$ cat config.mk
export PLATFORM = asap7
export DESIGN_NAME = hazard_ctrl
export DESIGN_NICKNAME = d
export VERILOG_FILES = /design/src/rtl/hazard_pkg.sv /design/src/rtl/hazard_detect.sv /design/src/rtl/hazard_ctrl.sv
export SDC_FILE = /design/constraint.sdc
export NUM_CORES = 1
export LEC_CHECK = 0
export BUFFER_PORTS_ARGS = -buffer_cell BUFx3_ASAP7_75t_R
export CAP_MARGIN = 20
export CORE_UTILIZATION = 45
export CORNER = TC
export CTS_CLUSTER_DIAMETER = 10
export DETAILED_ROUTE_END_ITERATION = 10
export PLACE_DENSITY = 0.73
export SLEW_MARGIN = 10
export SYNTH_ARGS = -nofsm -noshare
export SYNTH_HDL_FRONTEND = slang
export SYNTH_SLANG_ARGS = --single-unit
export TNS_END_PERCENT = 100
$ cat constraint.sdc
# times in ps, capacitances in fF
create_clock -name clk -period 390 [get_ports clk]
set_input_delay 78 -clock clk [delete_from_list [all_inputs] [get_ports clk]]
set_output_delay 78 -clock clk [all_outputs]
set_load 2 [all_outputs]
$ cat src/rtl/hazard_pkg.sv
// hazard_pkg: shared state encoding and widths for the hazard scheduler
package hazard_pkg;
  typedef enum logic [1:0] {
    ST_RUN       = 2'd0,
    ST_LU_STALL  = 2'd1,
    ST_IMEM_WAIT = 2'd2,
    ST_FLUSH     = 2'd3
  } state_t;
  localparam int DEF_REG_AW = 5;
  localparam int CNT_W = 3;
endpackage

$ cat src/rtl/hazard_detect.sv
// hazard_detect: load-use compare between the load in EX and the sources in ID
module hazard_detect #(
  parameter int REG_AW = 5
) (
  input  logic              mem_read,
  input  logic [REG_AW-1:0] rd,
  input  logic [REG_AW-1:0] rs,
  input  logic [REG_AW-1:0] rt,
  output logic              lu
);
  assign lu = mem_read && (rd != '0) && (rd == rs || rd == rt);
endmodule

$ cat src/rtl/hazard_ctrl.sv
// hazard_ctrl: stall/flush scheduler for the pipeline front end; HAZARD_STATS_EN adds stall/flush cycle counters
module hazard_ctrl
  import hazard_pkg::*;
#(
  parameter int LOAD_STALL_CYCLES = 1,
  parameter int FLUSH_CYCLES      = 1,
  parameter int REG_AW            = DEF_REG_AW
) (
  input  logic              clk,
  input  logic              rst,
  input  logic [REG_AW-1:0] id_rs,
  input  logic [REG_AW-1:0] id_rt,
  input  logic              idex_mem_read,
  input  logic [REG_AW-1:0] idex_rt,
  input  logic              redirect,
  input  logic              imem_busy,
  output logic              pc_write,
  output logic              ifid_write,
  output logic              ifid_flush,
  output logic              idex_bubble,
  output logic [1:0]        hz_state
`ifdef HAZARD_STATS_EN
  ,
  output logic [15:0]       stall_cycles,
  output logic [15:0]       flush_cycles
`endif
);
  localparam logic [CNT_W-1:0] LU_LOAD = CNT_W'(LOAD_STALL_CYCLES > 1 ? LOAD_STALL_CYCLES - 2 : 0);
  localparam logic [CNT_W-1:0] FL_LOAD = CNT_W'(FLUSH_CYCLES > 1 ? FLUSH_CYCLES - 2 : 0);
  state_t state, state_n;
  logic [CNT_W-1:0] cnt, cnt_n;
  logic lu, run_mode;
  hazard_detect #(.REG_AW(REG_AW)) u_detect (
    .mem_read(idex_mem_read),
    .rd      (idex_rt),
    .rs      (id_rs),
    .rt      (id_rt),
    .lu      (lu)
  );
  // The cycle the fetch returns decides like RUN so a hazard arriving then is not lost
  assign run_mode = (state == ST_RUN) || (state == ST_IMEM_WAIT && !imem_busy);
  assign hz_state = state;
  always_comb begin
    state_n     = state;
    cnt_n       = cnt;
    pc_write    = 1'b1;
    ifid_write  = 1'b1;
    ifid_flush  = 1'b0;
    idex_bubble = 1'b0;
    if (rst) begin
      pc_write    = 1'b0;
      ifid_write  = 1'b0;
      idex_bubble = 1'b1;
    end else if (run_mode) begin
      state_n = ST_RUN;
      if (lu) begin
        pc_write    = 1'b0;
        ifid_write  = 1'b0;
        idex_bubble = 1'b1;
        state_n     = LOAD_STALL_CYCLES > 1 ? ST_LU_STALL : ST_RUN;
        cnt_n       = LU_LOAD;
      end else if (redirect) begin
        ifid_flush  = 1'b1;
        idex_bubble = FLUSH_CYCLES >= 2;
        state_n     = FLUSH_CYCLES > 1 ? ST_FLUSH : ST_RUN;
        cnt_n       = FL_LOAD;
      end else if (imem_busy) begin
        pc_write   = 1'b0;
        ifid_flush = 1'b1;
        state_n    = ST_IMEM_WAIT;
      end
    end else begin
      case (state)
        ST_LU_STALL: begin
          pc_write    = 1'b0;
          ifid_write  = 1'b0;
          idex_bubble = 1'b1;
          state_n     = cnt == '0 ? ST_RUN : ST_LU_STALL;
          cnt_n       = cnt == '0 ? cnt : cnt - 1'b1;
        end
        ST_IMEM_WAIT: begin
          pc_write   = redirect;
          ifid_flush = 1'b1;
        end
        ST_FLUSH: begin
          pc_write    = !imem_busy;
          ifid_flush  = 1'b1;
          idex_bubble = 1'b1;
          state_n     = (!redirect && cnt == '0) ? ST_RUN : ST_FLUSH;
          cnt_n       = redirect ? FL_LOAD : (cnt == '0 ? cnt : cnt - 1'b1);
        end
        default: ;
      endcase
    end
  end
  always_ff @(posedge clk or posedge rst) begin
    if (rst) begin
      state <= ST_RUN;
      cnt   <= '0;
    end else begin
      state <= state_n;
      cnt   <= cnt_n;
    end
  end
`ifdef HAZARD_STATS_EN
  always_ff @(posedge clk or posedge rst) begin
    if (rst) begin
      stall_cycles <= '0;
      flush_cycles <= '0;
    end else begin
      if (!ifid_write && stall_cycles != 16'hFFFF) stall_cycles <= stall_cycles + 1'b1;
      if (ifid_flush && flush_cycles != 16'hFFFF) flush_cycles <= flush_cycles + 1'b1;
    end
  end
`endif
endmodule
After elaboration in Yosys (flattened, before gate mapping):

Cells that the tools add are included.
W data, S select, Z words.

* register bits after elaboration: 5
* bits in latches: 0
* memory bits (writable): 0
* memory bits (read-only): 0
* input port bits: 20
* output and inout port bits: 6
* logic and storage cells: 59
* memories kept: 0

* add/sub/neg operators: 1
* multiply operators: 0
* div/mod/pow operators: 0
* $lt $le $gt $ge: 0
* equal/unequal tests: 6
* shift operators: 0
* multiplexer cells: 33
* bitwise gates (word level): 1
* reductions and logical operators: 16

Operator list (count)
* $mux W1: 20
* $mux W3: 5
* $eq A5 B5 Y1: 2
* $mux W2: 5
* $pmux W3 S2: 1
* $reduce_bool A5 Y1: 1
* $eq A2 B2 Y1 const B: 2
* $logic_and A1 B1 Y1: 4
* $pmux W2 S2: 1
* $reduce_or A2 Y1: 2
* $logic_not A3 Y1: 1
* $ne A3 B3 Y1 const B: 1
* $pmux W1 S3: 1
* $reduce_and A3 Y1: 1
* $reduce_bool A3 Y1: 1
* $sub A3 B1 Y3 const B: 1
* $eq A2 B1 Y1 const B: 1
* $logic_not A1 Y1: 2
* $logic_not A2 Y1: 1
* $logic_or A1 B1 Y1: 2
* $reduce_and A2 Y1: 1
* $not A1 Y1: 1

Logic depth before layout (Yosys ltp):

Gate-level depths: netlist of run 1.

* word-level depth: 6
* depth in mapped cells: 5
* depth with buffers taken out: 5

Cells and area by module:

A second synthesis of run 1 with hierarchy kept.

* cells, all modules: 64
* area total of the unflattened synthesis: 8.427 µm²

Modules (own cells, without submodules)
* hazard_ctrl: times used 1, cells an instance 50, area an instance 6.255 µm², sequential area each 1.895 µm²
* hazard_detect: times used 1, cells an instance 14, area an instance 2.172 µm², sequential area each 0.000 µm²

Least setup slack after synthesis of run 1:

No wires, ideal clock.

* path kind: in2out
* from: input id_rs[4]
* to: output ifid_flush
* data arrival time: 243.0 ps
* slack: 69.0 ps
* stages on the path: 5
* buffers on the path: 0
* cells stage by stage: XOR2x2 > OR5x1 > AO21x2 > OA211x2 > OA21x2

* word-level cells in the longest chain between the ends: 6

RTL lines
* start: declaration: RTL line hazard_ctrl.sv:11 `input logic [REG_AW-1:0] id_rs,`
* $eq A5 B5 Y1: RTL line hazard_detect.sv:11 `assign lu = mem_read && (rd != '0) && (rd == rs || rd == rt);`
* $logic_or A1 B1 Y1: RTL line hazard_detect.sv:11
* $logic_and A1 B1 Y1: RTL line hazard_detect.sv:11
* $mux W1: RTL line hazard_ctrl.sv:56 `if (lu) begin`
* $mux W1: RTL line hazard_ctrl.sv:54 `end else if (run_mode) begin`
* $mux W1: RTL line hazard_ctrl.sv:50 `if (rst) begin`
* end: declaration: RTL line hazard_ctrl.sv:19 `output logic ifid_flush,`

No other way between the ends.

Worst setup path in the final report of run 1:

* from: input idex_rt[4]
* to: output pc_write

* word-level cells in the longest chain between the ends: 6
* elaborated cells on any way between the ends: 9
* classes of those cells: 2 x eq/ne; 3 x mux; 4 x reduce/logical

RTL lines
* start: declaration: RTL line hazard_ctrl.sv:14 `input logic [REG_AW-1:0] idex_rt,`
* $eq A5 B5 Y1 or $reduce_bool A5 Y1 (tied branches): RTL line hazard_detect.sv:11
* $logic_or A1 B1 Y1 or $logic_and A1 B1 Y1 (tied branches): RTL line hazard_detect.sv:11
* $logic_and A1 B1 Y1 *: RTL line hazard_detect.sv:11
* $mux W1 *: RTL line hazard_ctrl.sv:56
* $mux W1 *: RTL line hazard_ctrl.sv:54
* $mux W1 *: RTL line hazard_ctrl.sv:50
* end: declaration: RTL line hazard_ctrl.sv:17 `output logic pc_write,`

Mark *: on every way between the ends. The rest lies on a longest branch, timed or not.

==> run metrics, run 1 <==
CP Class in -> out; CTS buffer count 3; Die Footprint 38.6 µm²; part of the total power dissipated in sequential elements 21.4%; Worst Skew 1.97 ps; Static Leak just over 9 nW; post-synthesis instance area 7.99 µm²; Seq/Total Area, Yosys 23.7%; Via Count around 700; Final nets 118; Routed M2 length roughly 53 µm; slew of the pin with the lowest slew margin roughly 110 ps; standard cell core area 16.8 µm²; leading register cell type out of synthesis DFFASRHQNx1_ASAP7_75t_R; vias in the first global route 713; Unique masters post-synth 23; register area ~1.9 µm²; Max Buffers Root-to-Sink 2; count of yosys warnings during synthesis 1; Hold Path Class in -> async; clock slew seen by the registers of the worst setup and hold paths 12 ps; most used cells in the layout excluding fill and tap cells BUFx3_ASAP7_75t_R, XOR2x2_ASAP7_75t_R, INVx1_ASAP7_75t_R; DPL Wire Length 143 µm; utilization after layout 67.9%; post-cts hold buffer count 0; Async SR Flop Fraction 100%; cell count after synthesis 65; result of the run complete, no violations; die extent in x between 6 and 7 µm; number of primary I/O pins 26; number of core rows 15; setup tns final 0 ps; Clk Tree Root Cell BUFx2_ASAP7_75t_R; GR Overflow Total 0; startpoint class of the critical path primary input; upper clock frequency limit 2770 MHz; most frequent standard cell in the layout excluding fill and tap cells BUFx3_ASAP7_75t_R; DR WL/cell between 1 and 1.5 µm; setup slack at placement 28.8 ps; syn_area_per_cell around 0.12 µm²; number of gates given a new drive strength after cts 0; fillcell total between 90 and 100; count of nets left with antenna violations after detail routing 0; combined global-route utilization of all metal layers between 5 and 6%; DRC violation count after routing 0; clock network latency to the later pin of the worst-skew pair around 35 ps; H-tree levels 1; fraction of layout instances using a drive strength above 1 ~57%; ratio of routed vias to standard cells approximately 5.5; clock share of power between 30% and 40%; hold violation total from the final report 0; unrepaired setup endpoints after global routing no; final period utilization about 93%; pin count of the biggest net entering global routing 16; sum of M4 wire segment lengths after detailed routing 21 µm; internal power of the cells between 0.00003 and 0.00004 W; crit path capture type output pin; initial standard-cell utilization of the core 47.4%; number of pins exceeding their max-slew limit in the final report 0; worst-case vdd ir drop 1.37 mV; First DRT Iteration DRCs 23; total area of multi-input combinational cells around 5.5 µm²; global-route wire length before repair between 200 and 300 µm; Post-CTS Repair Setup Buffers 0; first-pass iteration count of the detailed router 2; data required time of the critical path 312 ps; worst path arrival time between 200 and 300 ps; largest fanout of any net on the critical path 6; number of clock sinks 5; clock period minus worst slack around 360 ps; R2R depth 4; fraction of power consumed by combinational cells between 40% and 50%; top metal layer carrying routed signals M5; FF+latch count, synth 5; total power density per cell area between 4000 and 5000 nW/µm²; # port buffers 25; # setup viols final 0; Rel. slew slack between 60 and 70%; max capacitance violation total 0; final routed wirelength across all metal layers approximately 160 µm; antenna diode count 0; detailed-routed wire length on M3 between 70 and 80 µm; Area growth syn-to-layout 43.1%; CTS tree built; Chip Height slightly above 6 µm; Placer Congestion ~0.48; Psw ~0.000015 W; final worst-path setup slack 29.0 ps; switching portion of total power 31.4%
-- metal layers --
| layer | GRT usage [%] | up-vias |
|---|---|---|
| M7 | 0 | - |
| M3 | 11.2 | 39 |
| M1 | - | 289 |
| M6 | 0 | 0 |
| M2 | 10.7 | 363 |
| M4 | 4.22 | 11 |
| M5 | 3.00 | 0 |
-- final cells by class --
cell class	count	area share (%)
Inverter	10	4.08
Multi-Input combinational cell	48	48.1
Timing Repair Buffer	25	19.1
Clock buffer	4	2.55
Tie cell	5	1.91
Tap cell	30	7.65
Sequential cell	5	16.6
-- logic make-up (layout without fill, tap and decap cells) --
| kind of cell | after synthesis | after routing | share of synthesized area, % |
|---|---|---|---|
| compound gates | 24 | 24 | 31.9 |
| xor+xnor | 10 | 10 | 20.1 |
| buf+inv | 11 | 39 | 6.93 |
| flops | 5 | 5 | 23.7 |
| other cells | 1 | 5 | 0.547 |
| simple gates | 14 | 14 | 16.8 |
-- flip-flops by register name, indices dropped and copies added, names as in the netlist --
name / count
hz_state: 2
cnt: 3
-- through the flow --
| stage | total power [W] | cells | cell area, µm² | hold slack [ps] |
|---|---|---|---|---|
| after floorplan | 0.0000239 | 69 | 8.16 | 59.7 |
| after global placement | 0.0000326 | 123 | 11.1 | 62.1 |
| after detailed placement | 0.0000327 | 123 | 11.1 | 62.6 |
| after CTS | 0.0000491 | 127 | 11.4 | 60.6 |
| after global routing | 0.0000505 | 127 | 11.4 | 61.2 |
| final | 0.0000487 | 127 | 11.4 | 59.8 |
-- worst max-delay path: stages --
cell and delay [ps]:
BUFx3_ASAP7_75t_R 17, XOR2x2_ASAP7_75t_R 26, OR5x1_ASAP7_75t_R 46, AO21x2_ASAP7_75t_R 33, OA211x2_ASAP7_75t_R 39, OA21x2_ASAP7_75t_R 25
BUFx3_ASAP7_75t_R 19
-- power by group through the flow --
stage	Combinational (W)	Sequential, W	Clock [W]
2_1_floorplan	0.0000134	0.0000105	0
3_3_place_gp	0.0000220	0.0000106	0
3_5_place_dp	0.0000221	0.0000106	0
4_1_cts	0.0000222	0.0000104	0.0000164
5_1_grt	0.0000230	0.0000105	0.0000170
6_report	0.0000221	0.0000104	0.0000162
-- cell usage after synthesis, types with 2 or more instances --
master | n | area [µm²]
OA211x2_ASAP7_75t_R | 3 | 0.350
INVx1_ASAP7_75t_R | 9 | 0.394
AO21x1_ASAP7_75t_R | 8 | 0.700
OR3x1_ASAP7_75t_R | 3 | 0.262
DFFASRHQNx1_ASAP7_75t_R | 5 | 1.90
OA21x2_ASAP7_75t_R | 6 | 0.612
OR5x1_ASAP7_75t_R | 3 | 0.350
XOR2x2_ASAP7_75t_R | 10 | 1.60
NOR2x1_ASAP7_75t_R | 2 | 0.175
AND2x2_ASAP7_75t_R | 2 | 0.175
OAI21x1_ASAP7_75t_R | 2 | 0.233
-- worst paths after layout --
| kind | start | end | slack, ps |
|---|---|---|---|
| setup / recovery | idex_rt[4] | pc_write | 29 |
| hold / removal | rst | hz_state[0] | 60 |
| setup reg to reg | hz_state[0] | cnt[1] | 154 |
| hold reg to reg | cnt[2] | cnt[2] | 64 |
| max in group asynchronous | rst | cnt[2] | 311 |
| min in group clk | cnt[2] | cnt[2] | 64 |
Note: power is estimated with default switching activity, not from simulation.
==> run 2: changes to the inputs <==
RECOVER_POWER = 50   (was unset)
==> run 2 against run 1 <==
Compared with the run above: power is 0.12% lower; global-route usage stayed put; worst hold slack better by 3.9 ps; final area is 0.25% lower; largest power group unchanged; clock power hardly changed; critical path type unchanged; non-clock buffer count stayed put; clock-buffer cell count stayed put.
==> run metrics, run 2 (synthesized netlist as in run 1, its figures left out) <==
Hold Path Class reg -> reg; startpoint of the tightest hold check path cnt[2]; Post-CTS Repair Setup Buffers 0 (unchanged); DRC violation count after routing 0 (unchanged); hold violation total from the final report 0 (unchanged); fraction of power consumed by combinational cells 45.3% (about the same); clock period minus worst slack 368 ps (+6.72 ps); Die Footprint 38.6 µm² (unchanged); Via Count 715 (+1.9%); clock slew seen by the registers of the worst setup and hold paths 11 ps (about the same); number of gates given a new drive strength after cts 0 (unchanged); fraction of layout instances using a drive strength above 1 55.7% (-1.0 points); initial standard-cell utilization of the core 47.4% (unchanged); crit path capture type output pin; most frequent standard cell in the layout excluding fill and tap cells BUFx3_ASAP7_75t_R; antenna diode count 0 (unchanged); Rel. slew slack 65.7% (-0.44 points); # setup viols final 0 (unchanged); # port buffers 25 (unchanged); global-route wire length before repair 276 µm (unchanged); worst path arrival time 290 ps (+7 ps); utilization after layout 67.7% (-0.17 points); pin count of the biggest net entering global routing 16 (unchanged); hold path depth 1; CTS tree built; ratio of routed vias to standard cells 5.63 (+1.9%); max capacitance violation total 0 (unchanged); count of nets left with antenna violations after detail routing 0 (unchanged); clock network latency to the later pin of the worst-skew pair 35 ps (about the same); combined global-route utilization of all metal layers 5.91% (unchanged); slowest cell on the critical path OR5x1_ASAP7_75t_R; Clk Tree Root Cell BUFx2_ASAP7_75t_R; part of the total power dissipated in sequential elements 21.5% (about the same); worst-case vdd ir drop 1.37 mV (about the same); DPL Wire Length 143 µm (unchanged); number of core rows 15 (unchanged); Static Leak 8.98 nW (-0.93%); post-cts hold buffer count 0 (unchanged); final routed wirelength across all metal layers 166 µm (+1.8%); first-pass iteration count of the detailed router 2 (unchanged); DR WL/cell 1.31 µm (+1.8%); CP Class in -> out; R2R depth 4 (unchanged); startpoint of the worst-slack reg-to-reg timing path hz_state[0]; top register by number of flip-flops cnt; total power density per cell area 4270 nW/µm² (+0.13%); H-tree levels 1 (unchanged); CTS buffer count 3 (unchanged); longest individual stage delay on the worst path 46 ps (about the same); setup slack, reg-to-reg 154 ps (about the same); final worst-path setup slack 22.3 ps (-6.72 ps); endpoint of the worst hold path cnt[2]; Chip Height 6.21 µm (unchanged); Worst Skew 1.97 ps (-0.000100 ps); number of clock sinks 5 (unchanged); startpoint class of the critical path primary input; number of flip-flops in the largest register 3 (unchanged); switching portion of total power 31.5% (+0.12 points); Psw 0.0000153 W (+0.25%); chain of cells forming the critical path BUFx3, XOR2x2, OR5x1, AO21x1, OA211x2, OA21x2, BUFx3; Placer Congestion 0.483 (unchanged); most used cells in the layout excluding fill and tap cells BUFx3_ASAP7_75t_R, XOR2x2_ASAP7_75t_R, INVx1_ASAP7_75t_R, AO21x1_ASAP7_75t_R, OA21x2_ASAP7_75t_R; fillcell total 99 (+2.1%); setup tns final 0 ps (unchanged); First DRT Iteration DRCs 23 (unchanged); standard cell core area 16.8 µm² (unchanged); internal power of the cells 0.0000333 W (-0.29%); Max Buffers Root-to-Sink 2 (unchanged); endpoint of the most critical register-to-register path cnt[1]; result of the run complete, no violations; largest fanout of any net on the critical path 6 (unchanged); vias in the first global route 713 (unchanged); final period utilization 94.3% (+1.7 points); setup slack at placement 28.8 ps (unchanged); unrepaired setup endpoints after global routing no; Area growth syn-to-layout 42.7%; data required time of the critical path 312 ps (about the same); die extent in x 6.21 µm (unchanged); number of primary I/O pins 26 (unchanged); slew of the pin with the lowest slew margin 110 ps (+1.41 ps); upper clock frequency limit 2720 MHz (-1.8%); Final nets 118 (unchanged); number of pins exceeding their max-slew limit in the final report 0 (unchanged); GR Overflow Total 0 (unchanged); clock share of power 33.3% (about the same); most prevalent standard cell on the critical path BUFx3_ASAP7_75t_R
[run 2: cell types whose count changed in the layout (fill, tap and decap cells not counted)]
cell,before,now
AO21x1_ASAP7_75t_R,8,9
AO21x2_ASAP7_75t_R,1,0
BUFx2_ASAP7_75t_R,4,5
BUFx3_ASAP7_75t_R,25,24
[run 2: metal layers]
layer	vias to the layer above	routed length, µm	GRT usage [%]
M3	39	76	11.2
M6	0	0	0
M4	11	20	4.22
M1	289	-	-
M5	0	13	3.00
M7	-	0	0
M2	376	55	10.7
[run 2: critical path, delay by kind of cell]
family          cells  cell delay, ps
buf+inv             2              36
compound gates      3             103
simple gates        1              46
xor+xnor            1              26
[run 2: worst max-delay path by stage]
| stage | from | endpoint | slack [ps] |
|---|---|---|---|
| finish | idex_rt[4] | pc_write | 22 |
| global placement | idex_rt[4] | pc_write | 30 |
| detailed placement | idex_rt[4] | pc_write | 29 |
| CTS | idex_rt[4] | pc_write | 29 |
| floorplan | id_rs[4] | ifid_flush | 69 |
| global route | idex_rt[4] | pc_write | 17 |
[run 2: stage by stage]
stage | std cells | hold slack (ps) | area [µm²] | power, W
2_1_floorplan | 69 | 59.7 | 8.16 | 0.0000239
3_3_place_gp | 123 | 62.1 | 11.1 | 0.0000326
3_5_place_dp | 123 | 62.6 | 11.1 | 0.0000327
4_1_cts | 127 | 60.6 | 11.4 | 0.0000491
5_1_grt | 127 | 64.5 | 11.4 | 0.0000504
6_report | 127 | 63.7 | 11.4 | 0.0000487
[run 2: area by class of cell]
class,count,area [µm²],area share (%)
sequential,5,1.90,16.6
tap,30,0.875,7.67
multi-input combinational,48,5.48,48.1
timing repair buffer,25,2.17,19.1
tie,5,0.219,1.92
clock buffer,4,0.292,2.56
inverter,10,0.467,4.09
[run 2: power by group through the flow]
stage               clock [W]  combinational, W  sequential, W
finish              0.0000162         0.0000220      0.0000104
global route        0.0000170         0.0000229      0.0000105
CTS                 0.0000164         0.0000222      0.0000104
detailed placement          0         0.0000221      0.0000106
global placement            0         0.0000220      0.0000106
floorplan                   0         0.0000134      0.0000105
==> run 3: changes to the inputs <==
SYNTH_HIERARCHICAL = 1   (was unset)
SYNTH_MINIMUM_KEEP_SIZE = 0   (was unset)
==> run 3 against run 2 <==
Compared with the run above: non-clock buffer count stayed put; die area increased by 3.7%; core utilization fell by 0.28 points; worst hold slack got worse by 2.9 ps; clock skew is 0.47 ps lower; clock power up 3%; synthesized area grew 5.5%; power is 1.4% lower; combinational power decreased by 6%; final cell count down 0.79%; critical path type unchanged; sequential power about the same; largest cell class unchanged.
==> run metrics, run 3 <==
adder-cell share of the synthesized area 0% (unchanged); clock share of power 34.8% (+1.5 points); number of flip-flops in the largest register 3 (unchanged); final routed wirelength across all metal layers 156 µm (-6.0%); number of primary I/O pins 26 (unchanged); Static Leak 9.34 nW (+3.9%); Seq/Total Area, Yosys 22.5% (-1.2 points); GR Overflow Total 0 (unchanged); First DRT Iteration DRCs 21 (-8.7%); origin of the worst setup path idex_rt[2]; number of clock sinks 5 (unchanged); Async SR Flop Fraction 100% (unchanged); # setup viols final 0 (unchanged); longest individual stage delay on the worst path 35 ps (-11 ps); ratio of routed vias to standard cells 5.46 (-3.0%); combined global-route utilization of all metal layers 5.41% (-0.49 points); Post-CTS Repair Setup Buffers 0 (unchanged); cell count after synthesis 64 (-1.5%); Chip Height 6.33 µm (+1.8%); number of pins exceeding their max-slew limit in the final report 0 (unchanged); fraction of power consumed by combinational cells 43.0% (-2.3 points); slew of the pin with the lowest slew margin 116 ps (+6.55 ps); first-pass iteration count of the detailed router 3 (+1); syn_area_per_cell 0.132 µm² (+7.1%); sum of M4 wire segment lengths after detailed routing 22 µm (+10%); worst-case vdd ir drop 1.21 mV (-11%); max capacitance violation total 0 (unchanged); smallest hold slack 60.8 ps (-2.90 ps); vias in the first global route 724 (+1.5%); Synth area leaders DFFASRHQNx1_ASAP7_75t_R, XNOR2x1_ASAP7_75t_R, OA21x2_ASAP7_75t_R; Max Buffers Root-to-Sink 2 (unchanged); clock period minus worst slack 368 ps (-0.200 ps); FF+latch count, synth 5 (unchanged); area leader, netlist DFFASRHQNx1_ASAP7_75t_R; internal power of the cells 0.0000320 W (-4.1%); count of nets left with antenna violations after detail routing 0 (unchanged); number of gates given a new drive strength after cts 0 (unchanged); number of core rows 15 (unchanged); setup slack at placement 25.3 ps (-3.46 ps); most frequent standard cell in the layout excluding fill and tap cells BUFx3_ASAP7_75t_R; die extent in x 6.33 µm (+1.8%); chain of cells forming the critical path BUFx2, XNOR2x2, AND5x1, OA211x2, INVx1, AND2x2, OA21x2, AND2x2, BUFx3; total power density per cell area 4120 nW/µm² (-3.5%); top-area cell type share of the netlist area 22.5% (-1.2 points); fraction of the mapped netlist area in compound gates 29.6% (-2.3 points); standard cell core area 17.3 µm² (+2.6%); Final nets 117 (-0.85%); crit path capture type output pin; CTS buffer count 3 (unchanged); initial standard-cell utilization of the core 48.8% (+1.3 points); count of yosys warnings during synthesis 33 (+32); setup tns final 0 ps (unchanged); switching portion of total power 33.4% (+1.9 points); unrepaired setup endpoints after global routing no; Rel. slew slack 63.7% (-2.0 points); leading register cell type out of synthesis DFFASRHQNx1_ASAP7_75t_R; CTS tree built; Worst Skew 1.50 ps (-0.474 ps); Via Count 688 (-3.8%); post-synthesis share of cell area spent on xor and xnor gates 20.2% (+0.17 points); startpoint of the worst-slack reg-to-reg timing path hz_state[0]; largest fanout of any net on the critical path 3 (-3); Clk Tree Root Cell BUFx2_ASAP7_75t_R; most used cells in the layout excluding fill and tap cells BUFx3_ASAP7_75t_R, INVx1_ASAP7_75t_R, OA21x2_ASAP7_75t_R, XNOR2x1_ASAP7_75t_R; DR WL/cell 1.24 µm (-5.3%); slowest cell on the critical path AND5x1_ASAP7_75t_R; most prevalent standard cell on the critical path AND2x2_ASAP7_75t_R; CP Class in -> out; result of the run complete, no violations; Area growth syn-to-layout 38.2%; detailed-routed wire length on M3 71 µm (-6.6%); fillcell total 101 (+2.0%); global-route wire length before repair 273 µm (-1.1%); antenna diode count 0 (unchanged); post-route design area 11.6 µm² (+2.2%); hold violation total from the final report 0 (unchanged); post-synthesis instance area 8.43 µm² (+5.5%); Placed Area 11.4 µm² (+2.4%); data required time of the critical path 312 ps (about the same); top metal layer carrying routed signals M5; startpoint class of the critical path primary input; DPL Wire Length 138 µm (-3.4%); final worst-path setup slack 22.5 ps (+0.200 ps); Placer Congestion 0.480 (-0.62%); upper clock frequency limit 2720 MHz (about the same); pin count of the biggest net entering global routing 11 (-5); clock slew seen by the registers of the worst setup and hold paths 12 ps (about the same); top cells by count, synth OA21x2_ASAP7_75t_R, XNOR2x1_ASAP7_75t_R, AO21x1_ASAP7_75t_R, INVx1_ASAP7_75t_R, DFFASRHQNx1_ASAP7_75t_R; Die Footprint 40.0 µm² (+3.7%); DRC violation count after routing 0 (unchanged); synthesized-area fraction occupied by and/or/nand/nor cells 17.8% (+1.0 points); Routed M2 length 44 µm (-20%); final period utilization 94.2% (about the same); post-cts hold buffer count 0 (unchanged); H-tree levels 1 (unchanged); top register by number of flip-flops cnt; clock network latency to the later pin of the worst-skew pair 36 ps (about the same); dominant combinational cell family by area after synthesis compound AO/OA/AOI/OAI gates; worst path arrival time 290 ps (about the same); Unique masters post-synth 25 (+8.7%); fraction of layout instances using a drive strength above 1 53.1% (-2.5 points); # port buffers 25 (unchanged); part of the total power dissipated in sequential elements 22.2% (+0.7 points); Psw 0.0000160 W (+4.6%); Hold Path Class in -> async
[run 3: changes by cell type after synthesis, sizes merged, moves of 2 or more]
cell   change
XNOR2     +10
OR5        -2
XOR2      -10
AO21       -2
OAI21      -2
[run 3: worst max-delay path, delay by kind of cell]
family,cells,cell delay (ps)
buffers and inverters,3,50
AO/OA/AOI/OAI,2,55
XOR/XNOR,1,30
AND/OR/NAND/NOR,3,76
[run 3: final timing paths]
kind                            cells after the start  slack, ps          end
worst max-delay path                                9         22   ifid_flush
worst max register to register                      4        157       cnt[0]
max in group asynchronous                           2        311  hz_state[1]
worst min-delay path                                2         61       cnt[1]
worst min register to register                      2         75       cnt[2]
min in group clk                                    2         75       cnt[2]
[run 3: final cells by class]
type	instances	area, µm²	area share (%)
Timing Repair Buffer	25	2.16	18.5
Sequential cell	5	1.90	16.3
Multi-Input combinational cell	48	5.70	48.9
Tap cell	30	0.875	7.51
Clock buffer	4	0.292	2.50
Inverter	9	0.510	4.38
Tie cell	5	0.219	1.88
[run 3: metrics by stage]
step | power, W | instances | util (%)
floorplan | 0.0000224 | 68 | -
global placement | 0.0000317 | 122 | 66.0
detailed placement | 0.0000317 | 122 | 66.0
CTS | 0.0000484 | 126 | 67.7
global route | 0.0000502 | 126 | 67.4
finish | 0.0000480 | 126 | 67.4
[run 3: cell families (layout without fill, tap and decap cells)]
group / Yosys count / count (layout)
simple gates: 16 / 16
compound gates: 22 / 22
other cells: 1 / 5
xor+xnor: 10 / 10
buf+inv: 10 / 38
flops: 5 / 5
[run 3: metal layers]
metal  vias up  GRT usage [%]
M2         358           8.70
M4          16           3.81
M3          35           9.38
M6           0              0
M5           0           5.37
M1         279              -
M7           -              0
[run 3: power groups by stage]
stage                     clock network (W)  registers, W  logic (W)
after floorplan                           0     0.0000107  0.0000117
after global placement                    0     0.0000108  0.0000208
after detailed placement                  0     0.0000108  0.0000208
after CTS                         0.0000169     0.0000107  0.0000209
after global routing              0.0000179     0.0000108  0.0000215
final                             0.0000167     0.0000107  0.0000206
